## config.mk

```make
export PLATFORM = ihp-sg13g2
export DESIGN_NAME = tdes_sequencer
export DESIGN_NICKNAME = d
export VERILOG_FILES = /design/src/rtl/tdes_sequencer.sv
export SDC_FILE = /design/constraint.sdc
export NUM_CORES = 1
export LEC_CHECK = 0
export ABC_CLOCK_PERIOD_IN_PS = 1600
export BUFFER_PORTS_ARGS = -buffer_cell sg13g2_buf_4
export CAP_MARGIN = 10
export CORE_MARGIN = 20
export CORE_UTILIZATION = 45
export CTS_CLUSTER_DIAMETER = 80
export DETAILED_ROUTE_END_ITERATION = 8
export GPL_ROUTABILITY_DRIVEN = 0
export PLACE_DENSITY = 0.84
export SYNTH_ARGS = -nofsm -noshare
export SYNTH_HDL_FRONTEND = slang
export SYNTH_SLANG_ARGS = --single-unit
```

## constraint.sdc

```tcl
create_clock -name clk_sys_i -period 1.6 [get_ports clk_sys_i]
set_clock_uncertainty 0.05 [all_clocks]
set_input_delay 0.24 -clock clk_sys_i [delete_from_list [all_inputs] [get_ports clk_sys_i]]
set_output_delay 0.24 -clock clk_sys_i [all_outputs]
set_load 0.05 [all_outputs]
```

## src/rtl/tdes_sequencer.sv

```systemverilog
// tdes_sequencer
//   Runs the three passes of a 3DES operation on an external single-DES core.
//   Each pass drives text/key/direction from registers, raises core_select,
//   waits for core_done, latches the result back into the text register and
//   waits for core_done to fall before the next pass. A per-pass watchdog
//   aborts the whole request when the core never answers.
//
//   Build option: define TDES_DECRYPT_EN to honour in_dir_i (3DES decrypt).
//   Without it the encrypt pass order is always used and in_dir_i is ignored.
//
// Ports
//   clk_sys_i, rst_n_i        clock, async active-low reset
//   in_valid_i / in_ready_o   request handshake (ready only in IDLE)
//   in_block_i, in_k1_i..k3_i request block and keys (parity bits unused)
//   in_dir_i                  0 = encrypt, 1 = decrypt
//   out_valid_o / out_ready_i result handshake
//   out_block_o, out_err_o    result block, watchdog-abort flag
//   core_select_o             start/hold to DES core
//   core_text_o, core_key_o   operands to DES core
//   core_decrypt_o            DES core direction for current pass
//   core_result_i, core_done_i DES core result and level completion flag
//
// States
//   S_IDLE      | waiting for a request, in_ready high
//   S_ISSUE     | pass operands stable, waiting for core_done low
//   S_WAIT_DONE | core_select high, watchdog counting
//   S_RELEASE   | core_select low, waiting for core_done to fall
//   S_OUT       | result presented until out_ready

module tdes_sequencer #(
    parameter int WATCHDOG_CYCLES = 64
) (
    input  logic        clk_sys_i,
    input  logic        rst_n_i,
    input  logic        in_valid_i,
    output logic        in_ready_o,
    input  logic [63:0] in_block_i,
    input  logic [63:0] in_k1_i,
    input  logic [63:0] in_k2_i,
    input  logic [63:0] in_k3_i,
    input  logic        in_dir_i,
    output logic        out_valid_o,
    input  logic        out_ready_i,
    output logic [63:0] out_block_o,
    output logic        out_err_o,
    output logic        core_select_o,
    output logic [63:0] core_text_o,
    output logic [63:0] core_key_o,
    output logic        core_decrypt_o,
    input  logic [63:0] core_result_i,
    input  logic        core_done_i
);

    localparam int WW = $clog2(WATCHDOG_CYCLES + 1);
    localparam logic [WW-1:0] WD_LAST = WW'(WATCHDOG_CYCLES - 1);

    typedef enum logic [2:0] {
        S_IDLE,
        S_ISSUE,
        S_WAIT_DONE,
        S_RELEASE,
        S_OUT
    } state_e;

    state_e        state_q, state_d;
    logic [1:0]    pass_q, pass_d;
    logic [63:0]   text_q, text_d;
    logic [63:0]   k1_q, k2_q, k3_q;
    logic          err_q, err_d;
    logic          sel_q, sel_d;
    logic [WW-1:0] wdog_q, wdog_d;
    logic          accept;
    logic          dir_eff;

`ifdef TDES_DECRYPT_EN
    logic dir_q;

    always_ff @(posedge clk_sys_i or negedge rst_n_i) begin
        if (!rst_n_i) begin
            dir_q <= 1'b0;
        end else if (accept) begin
            dir_q <= in_dir_i;
        end
    end

    assign dir_eff = dir_q;
`else
    logic unused_dir;
    assign unused_dir = in_dir_i;
    assign dir_eff    = 1'b0;
`endif

    always_ff @(posedge clk_sys_i or negedge rst_n_i) begin
        if (!rst_n_i) begin
            state_q <= S_IDLE;
            pass_q  <= 2'd0;
            text_q  <= '0;
            k1_q    <= '0;
            k2_q    <= '0;
            k3_q    <= '0;
            err_q   <= 1'b0;
            sel_q   <= 1'b0;
            wdog_q  <= '0;
        end else begin
            state_q <= state_d;
            pass_q  <= pass_d;
            text_q  <= text_d;
            err_q   <= err_d;
            sel_q   <= sel_d;
            wdog_q  <= wdog_d;
            if (accept) begin
                k1_q <= in_k1_i;
                k2_q <= in_k2_i;
                k3_q <= in_k3_i;
            end
        end
    end

    always_comb begin
        state_d = state_q;
        pass_d  = pass_q;
        text_d  = text_q;
        err_d   = err_q;
        sel_d   = sel_q;
        wdog_d  = wdog_q;
        accept  = 1'b0;
        case (state_q)
            S_IDLE: begin
                if (in_valid_i) begin
                    accept  = 1'b1;
                    text_d  = in_block_i;
                    pass_d  = 2'd0;
                    err_d   = 1'b0;
                    state_d = S_ISSUE;
                end
            end
            S_ISSUE: begin
                wdog_d = '0;
                // A core still reporting done from a previous pass must settle first.
                if (!core_done_i) begin
                    sel_d   = 1'b1;
                    state_d = S_WAIT_DONE;
                end
            end
            S_WAIT_DONE: begin
                // core_done is tested first so a same-cycle completion beats expiry.
                if (core_done_i) begin
                    text_d  = core_result_i;
                    sel_d   = 1'b0;
                    state_d = S_RELEASE;
                end else if (wdog_q == WD_LAST) begin
                    text_d  = '0;
                    err_d   = 1'b1;
                    sel_d   = 1'b0;
                    state_d = S_RELEASE;
                end else begin
                    wdog_d = wdog_q + WW'(1);
                end
            end
            S_RELEASE: begin
                if (!core_done_i) begin
                    if (err_q || pass_q == 2'd2) begin
                        state_d = S_OUT;
                    end else begin
                        pass_d  = pass_q + 2'd1;
                        state_d = S_ISSUE;
                    end
                end
            end
            S_OUT: begin
                if (out_ready_i) begin
                    state_d = S_IDLE;
                end
            end
            default: state_d = S_IDLE;
        endcase
    end

    // Pass schedule: encrypt E(K1) D(K2) E(K3); decrypt D(K3) E(K2) D(K1).
    always_comb begin
        core_key_o = k3_q;
        case (pass_q)
            2'd0:    core_key_o = dir_eff ? k3_q : k1_q;
            2'd1:    core_key_o = k2_q;
            default: core_key_o = dir_eff ? k1_q : k3_q;
        endcase
    end

    assign core_decrypt_o = (pass_q == 2'd1) ^ dir_eff;
    assign core_text_o    = text_q;
    assign core_select_o  = sel_q;
    assign in_ready_o     = (state_q == S_IDLE);
    assign out_valid_o    = (state_q == S_OUT);
    assign out_block_o    = (state_q == S_OUT) ? text_q : '0;
    assign out_err_o      = (state_q == S_OUT) & err_q;

endmodule
```

# Word level (Yosys, flattened, before mapping)

Cells that the tools add are included.

Word-level logic and storage cells: 71
Output and inout port bits: 197
Register bits: 270
Input port bits: 326

Equal/unequal tests: 16
Bitwise gates (word level): 1
Multiplexer cells: 31
Add/sub/neg operators: 2
Reductions and logical operators: 12

Operators by type and width:

| operator                                                         | number |
|---|---|
| 64-bit two-way mux                                               | 4 |
| 64-bit case mux with 2 select lines                              | 2 |
| 3-bit two-way mux                                                | 7 |
| 3-bit case mux with 5 select lines                               | 1 |
| 7-bit two-way mux                                                | 2 |
| 2-bit inequality test (second input constant)                    | 7 |
| 7-bit case mux with 2 select lines                               | 1 |
| 3-bit AND reduction                                              | 3 |
| 1-bit two-way mux                                                | 8 |
| 4-bit AND reduction                                              | 2 |
| 7-bit by 1-bit adder with 7-bit output (second input constant)   | 1 |
| 7-bit by 6-bit == test with 1-bit output (second input constant) | 1 |
| 3-bit by 2-bit == test with 1-bit output (second input constant) | 2 |
| 2-bit two-way mux                                                | 3 |
| 2-bit nonzero test                                               | 3 |
| 5-bit AND reduction                                              | 1 |
| 1-bit case mux with 2 select lines                               | 2 |
| 2-bit case mux with 2 select lines                               | 1 |
| 3-bit by 1-bit == test with 1-bit output (second input constant) | 1 |
| 3-bit == test (second input constant)                            | 1 |
| 3-bit zero test                                                  | 1 |
| 3-bit inequality test (second input constant)                    | 1 |
| 2-bit by 1-bit adder with 2-bit output (second input constant)   | 1 |
| 2-bit by 1-bit == test with 1-bit output (second input constant) | 1 |
| other kinds (5)                                                  | 5 |

# Longest topological paths before layout

Gate-level depths: netlist of the first run.

Depth after elaboration: 5
Gate-level depth with buffers: 10
Depth with buffers taken out: 5

# Worst setup path after synthesis of the first run

OpenSTA, ideal clock, no wires.

Kind: register to output
Start point: register state_q[1]
End point: output port out_block_o[54]
Cell stages (with the launch flop): 7
Required time: 1.310 ns
Buffers on the path: 3
Arrival time: 1.103 ns
Slack: 0.207 ns
Cell sequence: dfrbpq_1 > buf_16 > nor2_1 > and2_1 > buf_1 > buf_1 > and2_1

Longest elaborated chain between the ends: 2

Ends and longest elaborated chain:

| item                     | line | source |
|---|---|---|
| start: declaration       | 65   | `state_e state_q, state_d;` |
| start signal: assignment | 105  | `state_q <= state_d;` |
| 3-bit == test            | -    |  |
| net out_valid_o          | 42   | `output logic out_valid_o,` |
| 64-bit two-way mux       | 194  | `assign out_block_o = (state_q == S_OUT) ? text_q : '0;` |
| end: declaration         | 44   | `output logic [63:0] out_block_o,` |

The timed path passes the listed nets, and every way through them passes these cells.

# Final worst setup path of the first run

Start point: register state_q[1]
End point: output port out_block_o[26]

Longest elaborated chain between the ends: 2

Ends and longest elaborated chain:

| item               | line |
|---|---|
| 3-bit == test      | 194 |
| 64-bit two-way mux | 194 |

No other way between the ends.

==> flow_summary.yaml, run 1 <==
flow_run:
  max_cap_violations: 0
hold_path:
  worstHoldEndpoint: "state_q[2]"
  hp-start: "out_ready_i"
  hp-class: "input pin to flop"
  whs_path_depth: 2
sta:
  rsz0062_at_grt: "yes"
  tns_ns: 0
  worst_pin_slew_ns: 0.296
  setup_ws_ns: 0.0713
  drv_fanout: 0
  min_period_ns: 1.53
  hold_viol_final: 0
  max_freq_ghz: 0.654
  setup_viol: 0
  relSlewSlack: 0.882
  hold_ws_ns: 0.0703
  post-route-period-util: 0.955
  finalMaxSlewViolations: 0
setup_path:
  crit_fanout: 7
  critical-path-slowest-cell: "dfrbpq_1"
  arrival_ns: 1.24
  r2r_end: "core_text_o[1]"
  crit_buf_inv: 3
  r2r_start: "state_q[2]"
  critPathRequiredTime_ns: 1.31
  r2r_setup_slack_ns: 0.11
  slowest_delay_ns: 0.20
  start_kind: "flop"
  crit_chain: "nor2_2 > and2_2 > buf_8 > buf_2 > and2_1 > buf_4"
  end_kind: "output pin"
  r2r_cells: 7
  crit_type: "flop to output pin"
  cpLargestDelayFamily: "simple AND/OR/NAND/NOR gates"
place:
  dp_cells: 1882
  port_buffers: 521
  place_hpwl_mm: 58.1
  place_area_um2: 32500
  pre_cts_ws_ns: 0.122
global_routing:
  metal4_usage: 0.00416
  grt_busiest_layer: "Metal2"
  grt_pass1_wl_mm: 101
  grt_antenna_before_repair: 0
  grt_pass1_vias: 12700
  grt_usage: 0.120
  grt_max_degree: 9
  use_metal2: 0.294
  grt_util_metal3: 0.191
  overflow: 0
detailed_routing:
  drc: 0
  ant_nets: 0
  detail_route.first_pass.iterations: 4
  postRouteWirelength_mm: 69.7
  vias: 12200
  wire_per_inst_um: 36.0
  viasPerCell: 6.28
  drt_iter0_markers: 633
clock_network:
  cts_tree: "done"
  clock-sinks: 270
  htree_num_levels: 3
  path_clk_slew_ns: 0.02
  cts_buffers: 44
  root_buffer: "buf_8"
  cts_max_path_buffers: 3
  worstSkewPairLatency_ns: 0.30
layout:
  fin_cells: 1939
  drive_above_1_share: 0.337
  final_nets: 2258
  layout_common_cells: "530 x buf_4, 267 x dfrbpq_1, 194 x mux2_1"
  mostFrequentLayoutCell: "buf_4"
  area_growth_pct: 44.5
  diodes: 0
  final_cell_area_um2: 34900
  final_core_util: 0.664
floorplanning:
  fp.dieH_um: 272
  die_area_um2: 73700
  die_x_um: 272
  top_level_ports: 523
  nWellTaps: 0
  start_util: 0.460
  row_count: 60
  core_area_um2: 52500
synth:
  ys_seq_elements: 270
  netlist_area_um2: 24100
  syn-instance-count: 1249
  syn-num-nets: 1575
  synth_cell_type_count: 29
  yosys_warnings: 1
  syn_area_per_cell_um2: 19.3
  synth_seq_area_share: 0.548
pwr:
  p_per_area_nw_per_um2: 1000
  p_total_mw: 35.0
  vdd_ir_drop_max_mv: 20.9
  p_leak_nw: 1470
outcome:
  status: "finished, final reports clean"
==> where the power goes <==
| part | internal, mW | switching [mW] |
|---|---|---|
| Combinational | 6.03 | 7.84 |
| Clock | 4.09 | 2.05 |
| Sequential | 13.6 | 1.37 |
==> what timing repair did <==
item	4_1_cts	5_1_grt
setup buffers	0	4
pin swaps	2	8
gates cloned	0	0
resized for setup	18	40
setup endpoints to repair	105	105
hold buffers	0	0
==> per-layer routing <==
layer / wire, um / vias to the layer above
Metal5: 0 / -
Metal2: 35800 / 5794
Metal3: 31200 / 367
Metal4: 2740 / 0
Metal1: - / 6017
==> layout make-up <==
class / count / area [um2]
timing repair buffer: 756 / 9760
inverter: 13 / 74.4
fill: 2295 / 17600
sequential: 270 / 13200
clock buffer: 50 / 2050
clock inverter: 3 / 23.6
multi-input combinational: 847 / 9720
==> worst max-delay path by stage <==
| stage | slack (ns) | cells past startpoint | startpoint | to |
|---|---|---|---|---|
| after floorplan | 0.21 | 6 | state_q[1] | out_block_o[54] |
| after global placement | 0.17 | 7 | state_q[0] | core_text_o[11] |
| after detailed placement | 0.12 | 7 | state_q[0] | core_text_o[10] |
| after CTS | 0.004 | 7 | pass_q[0] | core_key_o[25] |
| after global routing | -0.02 | 7 | pass_q[0] | core_key_o[27] |
| final | 0.07 | 6 | state_q[1] | out_block_o[26] |
==> logic make-up (layout without fill, tap and decap cells) <==
logic type	after synthesis	after routing	synth area share
DFF	270	270	0.548
xor gates and xnor gates	1	1	0.000602
AOI/OAI and AO/OA	348	348	0.146
muxes	194	194	0.146
and+or+nand+nor	304	304	0.109
buffers and inverters	132	822	0.0494
==> synthesized netlist by cell type (all sizes together) <==
cell    count  share of area
nor4        2        0.00090
xnor2       1        0.00060
or2         2        0.00075
nor3        6         0.0026
nor2        9         0.0029
mux2      194           0.15
nor2b       3         0.0011
o21ai     138          0.052
dfrbpq    270           0.55
buf       119          0.046
nand2b      5         0.0019
a21oi      76          0.029
a221oi      1        0.00060
a21o       68          0.036
nand2      73          0.022
and2      131          0.049
inv        13         0.0030
nand3      67          0.025
a22oi      65          0.029
nand3b      1        0.00053
and4        1        0.00060
nand4       4         0.0018
==> state kept, by name (all words and copies together), names as in the netlist <==
register	flops
pass_q	2
state_q	3
core_text_o	64
wdog_q	7
k1_q	64
k3_q	64
err_q	1
core_select_o	1
k2_q	64
No activity file was read; power rests on OpenSTA's default activity.
==> inputs of run 2 (changes only) <==
--- a/config.mk
+++ b/config.mk
@@ -13,7 +13,8 @@
 export CTS_CLUSTER_DIAMETER = 80
 export DETAILED_ROUTE_END_ITERATION = 8
 export GPL_ROUTABILITY_DRIVEN = 0
-export PLACE_DENSITY = 0.84
+export MAX_ROUTING_LAYER = Metal4
+export PLACE_DENSITY = 0.74
 export SYNTH_ARGS = -nofsm -noshare
 export SYNTH_HDL_FRONTEND = slang
 export SYNTH_SLANG_ARGS = --single-unit
==> flow_summary.yaml, run 2 (synthesized netlist as in run 1, its figures left out) <==
floorplanning:
  start_util: 0.460
  nWellTaps: 0
  row_count: 60
  fp.dieH_um: 272
  top_level_ports: 523
  die_x_um: 272
  core_area_um2: 52500
  die_area_um2: 73700
clock_network:
  htree_num_levels: 3
  path_clk_slew_ns: 0.03
  cts_tree: "done"
  clock-sinks: 270
  worstSkewPairLatency_ns: 0.30
  root_buffer: "buf_8"
  cts_buffers: 44
  cts_max_path_buffers: 3
pwr:
  power_frac_clock: 0.174
  combPwrFrac: 0.398
  p_per_area_nw_per_um2: 997
  intPower_mw: 23.9
  p_leak_nw: 1440
  p_total_mw: 35.1
  p_seq_frac: 0.428
  p_sw_mw: 11.2
  vdd_ir_drop_max_mv: 12.3
  sw_frac_of_total: 0.320
layout:
  multiInputGateArea_um2: 9750
  register_area_um2: 13200
  layout_common_cells: "521 x buf_4, 267 x dfrbpq_1, 194 x mux2_1"
  mostFrequentLayoutCell: "buf_4"
  drive_above_1_share: 0.337
  final_cell_area_um2: 35200
  diodes: 0
  n_fill_cell: 2353
  fin_cells: 1946
  area_growth_pct: 46.0
  final_nets: 2264
setup_path:
  crit_fanout: 7
  crit_type: "flop to output pin"
  critPathRequiredTime_ns: 1.31
  start_kind: "flop"
  arrival_ns: 1.24
  end_kind: "output pin"
detailed_routing:
  viasPerCell: 6.16
  wire_per_inst_um: 35.9
  drc: 0
  postRouteWirelength_mm: 69.8
  drt_iter0_markers: 515
  vias: 12000
  ant_nets: 0
  detail_route.first_pass.iterations: 4
outcome:
  status: "finished, final reports clean"
place:
  place_hpwl_mm: 58.1
  place_area_um2: 32500
  dp_cells: 1882
  port_buffers: 521
  pre_cts_ws_ns: 0.108
global_routing:
  overflow: 0
  grt_max_degree: 9
  grt_usage: 0.165
  grt_pass1_vias: 12800
  grt_antenna_before_repair: 0
  grt_pass1_wl_mm: 100
sta:
  worst_pin_slew_ns: 0.245
  max_freq_ghz: 0.655
  relSlewSlack: 0.902
  drv_fanout: 0
  setup_ws_ns: 0.0728
  setup_viol: 0
  finalMaxSlewViolations: 0
  min_period_ns: 1.53
  rsz0062_at_grt: "yes"
  post-route-period-util: 0.954
  hold_viol_final: 0
hold_path:
  hp-class: "input pin to flop"
flow_run:
  max_cap_violations: 0
## run 2: final timing paths
check / startpoint / end / slack (ns) / cells past startpoint
min in group asynchronous: rst_n_i / core_select_o / 0.10 / 1
max in group asynchronous: rst_n_i / core_text_o[25] / 0.81 / 4
worst max-delay path: pass_q[0] / core_key_o[25] / 0.07 / 6
worst min register to register: wdog_q[6] / wdog_q[6] / 0.23 / 2
worst min-delay path: out_ready_i / state_q[2] / 0.04 / 2
worst max register to register: state_q[1] / k3_q[1] / 0.13 / 9
## run 2: layer usage
metal | wire length [um] | vias up | track usage
Metal1 | - | 6038 | -
Metal2 | 36100 | 5720 | 0.286
Metal3 | 32100 | 226 | 0.199
Metal4 | 1690 | 0 | 0.00117
Metal5 | 0 | - | -
## run 2: layout make-up
class,instances,area share
Clock inverter,5,0.00103
Clock buffer,49,0.0576
Inverter,13,0.00242
Timing Repair Buffer,762,0.286
Multi-Input combinational cell,847,0.277
Sequential cell,270,0.376
## run 2: power by group through the flow
stage | clock network (mW) | registers, mW | logic (mW)
floorplan | 0 | 15.6 | 7.69
global placement | 0 | 15.0 | 13.2
detailed placement | 0 | 15.0 | 13.4
CTS | 6.15 | 15.0 | 13.5
global route | 6.38 | 15.3 | 14.8
finish | 6.11 | 15.0 | 14.0
## run 2: timing repair
action,4_1_cts,5_1_grt
hold buffers,0,0
setup buffers,0,10
gates resized for setup,23,63
endpoints found under the setup margin,108,103
endpoints found under the hold margin,0,0
pin swaps,1,14
## run 2: stage by stage
stage	hold WS, ns	setup TNS [ns]	utilization
after floorplan	0.206	0	-
after global placement	0.228	0	0.620
after detailed placement	0.226	0	0.620
after CTS	0.0168	-0.0127	0.660
after global routing	0.0118	-0.158	0.671
final	0.0415	0	0.671
## run 2: critical path, stage by stage, from the launching register on
cell	delay (ns)
dfrbpq_2	0.27
buf_8	0.14
buf_16	0.08
and2_2	0.11
a21oi_2	0.04
o21ai_1	0.13
buf_4	0.16
==> inputs of run 3 (changes only) <==
--- a/config.mk
+++ b/config.mk
@@ -9,12 +9,11 @@
 export BUFFER_PORTS_ARGS = -buffer_cell sg13g2_buf_4
 export CAP_MARGIN = 10
 export CORE_MARGIN = 20
-export CORE_UTILIZATION = 45
+export CORE_UTILIZATION = 25
 export CTS_CLUSTER_DIAMETER = 80
 export DETAILED_ROUTE_END_ITERATION = 8
 export GPL_ROUTABILITY_DRIVEN = 0
 export MAX_ROUTING_LAYER = Metal4
-export PLACE_DENSITY = 0.74
 export SYNTH_ARGS = -nofsm -noshare
 export SYNTH_HDL_FRONTEND = slang
 export SYNTH_SLANG_ARGS = --single-unit
==> flow_summary.yaml, run 3 (synthesized netlist as in run 1, its figures left out) <==
setup_path:
  crit_chain: "buf_8 > buf_16 > and2_1 > a21oi_2 > o21ai_1 > buf_4"
  crit_type: "flop to output pin"
  slowest_delay_ns: 0.26
  arrival_ns: 1.23
  crit_fanout: 5
  end_kind: "output pin"
  critPathRequiredTime_ns: 1.31
  critical-path-slowest-cell: "dfrbpq_2"
  start_kind: "flop"
global_routing:
  overflow: 0
  grt_usage: 0.105
  grt_max_degree: 9
  grt_pass1_vias: 13200
  grt_antenna_before_repair: 0
  grt_pass1_wl_mm: 105
layout:
  fin_cells: 2071
  layout_common_cells: "531 x buf_4, 267 x dfrbpq_1, 194 x mux2_1"
  diodes: 0
  area_growth_pct: 55.5
  final_nets: 2387
  mostFrequentLayoutCell: "buf_4"
  drive_above_1_share: 0.334
sta:
  drv_fanout: 0
  post-route-period-util: 0.948
  relSlewSlack: 0.899
  worst_pin_slew_ns: 0.254
  hold_ws_ns: 0.0824
  setup_viol: 0
  setup_ws_ns: 0.0829
  min_period_ns: 1.52
  finalMaxSlewViolations: 0
  max_freq_ghz: 0.659
  rsz0062_at_grt: "yes"
  hold_viol_final: 0
detailed_routing:
  drc: 0
  vias: 12400
  metal3WireLength_mm: 36.7
  wire_per_inst_um: 36.5
  viasPerCell: 5.99
  drt_iter0_markers: 629
  ant_nets: 0
  postRouteWirelength_mm: 75.6
  metal4_length_mm: 1.28
  detail_route.first_pass.iterations: 4
  wl_metal2_mm: 37.6
floorplanning:
  nWellTaps: 0
  fp.dieH_um: 351
  start_util: 0.254
  die_x_um: 351
  core_area_um2: 94900
  top_level_ports: 523
  row_count: 81
  die_area_um2: 123000
clock_network:
  worstSkewPairLatency_ns: 0.27
  path_clk_slew_ns: 0.02
  cts_max_path_buffers: 3
  clock-sinks: 270
  htree_num_levels: 3
  root_buffer: "buf_16"
  cts_tree: "done"
  cts_buffers: 45
pwr:
  p_total_mw: 36.4
  vdd_ir_drop_max_mv: 20.0
  p_leak_nw: 3980
  p_per_area_nw_per_um2: 971
place:
  pre_cts_ws_ns: 0.0661
  port_buffers: 521
  place_hpwl_mm: 61.6
  dp_cells: 1898
hold_path:
  hp-class: "input pin to flop"
outcome:
  status: "finished, final reports clean"
flow_run:
  max_cap_violations: 0
## run 3: cell count changes in the layout (fill, tap and decap cells not counted), sizes merged
cell | previous run | this run
inv | 18 | 19
buf | 811 | 831
dlygate4sd3 | 0 | 104
## run 3: path summary, 6_finish.rpt
| path | start | end | slack, ns | depth (start not counted) |
|---|---|---|---|---|
| hold reg to reg | wdog_q[6] | wdog_q[6] | 0.25 | 2 |
| min in group asynchronous | rst_n_i | core_text_o[47] | 0.31 | 2 |
| setup / recovery | pass_q[0] | core_key_o[63] | 0.08 | 6 |
| setup reg to reg | wdog_q[4] | core_text_o[55] | 0.14 | 8 |
| max in group asynchronous | rst_n_i | core_text_o[38] | 0.75 | 3 |
| hold / removal | out_ready_i | state_q[2] | 0.08 | 2 |
## run 3: final cells by class
| type | instances | area (um2) |
|---|---|---|
| Inverter | 13 | 78.0 |
| Sequential cell | 270 | 13200 |
| Multi-Input combinational cell | 847 | 9800 |
| Timing Repair Buffer | 884 | 12100 |
| Clock buffer | 51 | 2290 |
| Fill cell | 5604 | 57400 |
| Clock inverter | 6 | 39.9 |
## run 3: worst max-delay path, delay by kind of cell, from the launching register on
| family | cells | cell delay [ns] |
|---|---|---|
| compound gates | 2 | 0.21 |
| flops | 1 | 0.26 |
| buf+inv | 3 | 0.40 |
| simple gates | 1 | 0.08 |
## run 3: power by group
group | internal (mW) | switching [mW]
combinational | 6.64 | 7.97
sequential | 13.6 | 1.41
clock | 4.60 | 2.17
## run 3: what timing repair did
item                                   in CTS  in global routing
gates resized for setup                    43                 51
endpoints found under the hold margin       0                104
pin swaps                                   8                 17
setup endpoints to repair                 103                124
hold buffers                                0                104
setup buffers                               5                  7
gates cloned                                0                  0
## run 3: metrics by stage
step	setup TNS [ns]	utilization	area [um2]
CTS	-0.0278	0.373	35400
detailed placement	0	0.345	32700
finish	0	0.395	37500
floorplan	0	-	24100
global placement	0	0.345	32700
global route	-0.673	0.395	37500
## run 3: layer usage
layer | vias to the layer above | share of wire | track usage
Metal1 | 6282 | - | -
Metal2 | 5928 | 0.50 | 0.175
Metal3 | 194 | 0.49 | 0.134
Metal4 | 0 | 0.017 | 0.000757
Metal5 | - | 0 | -
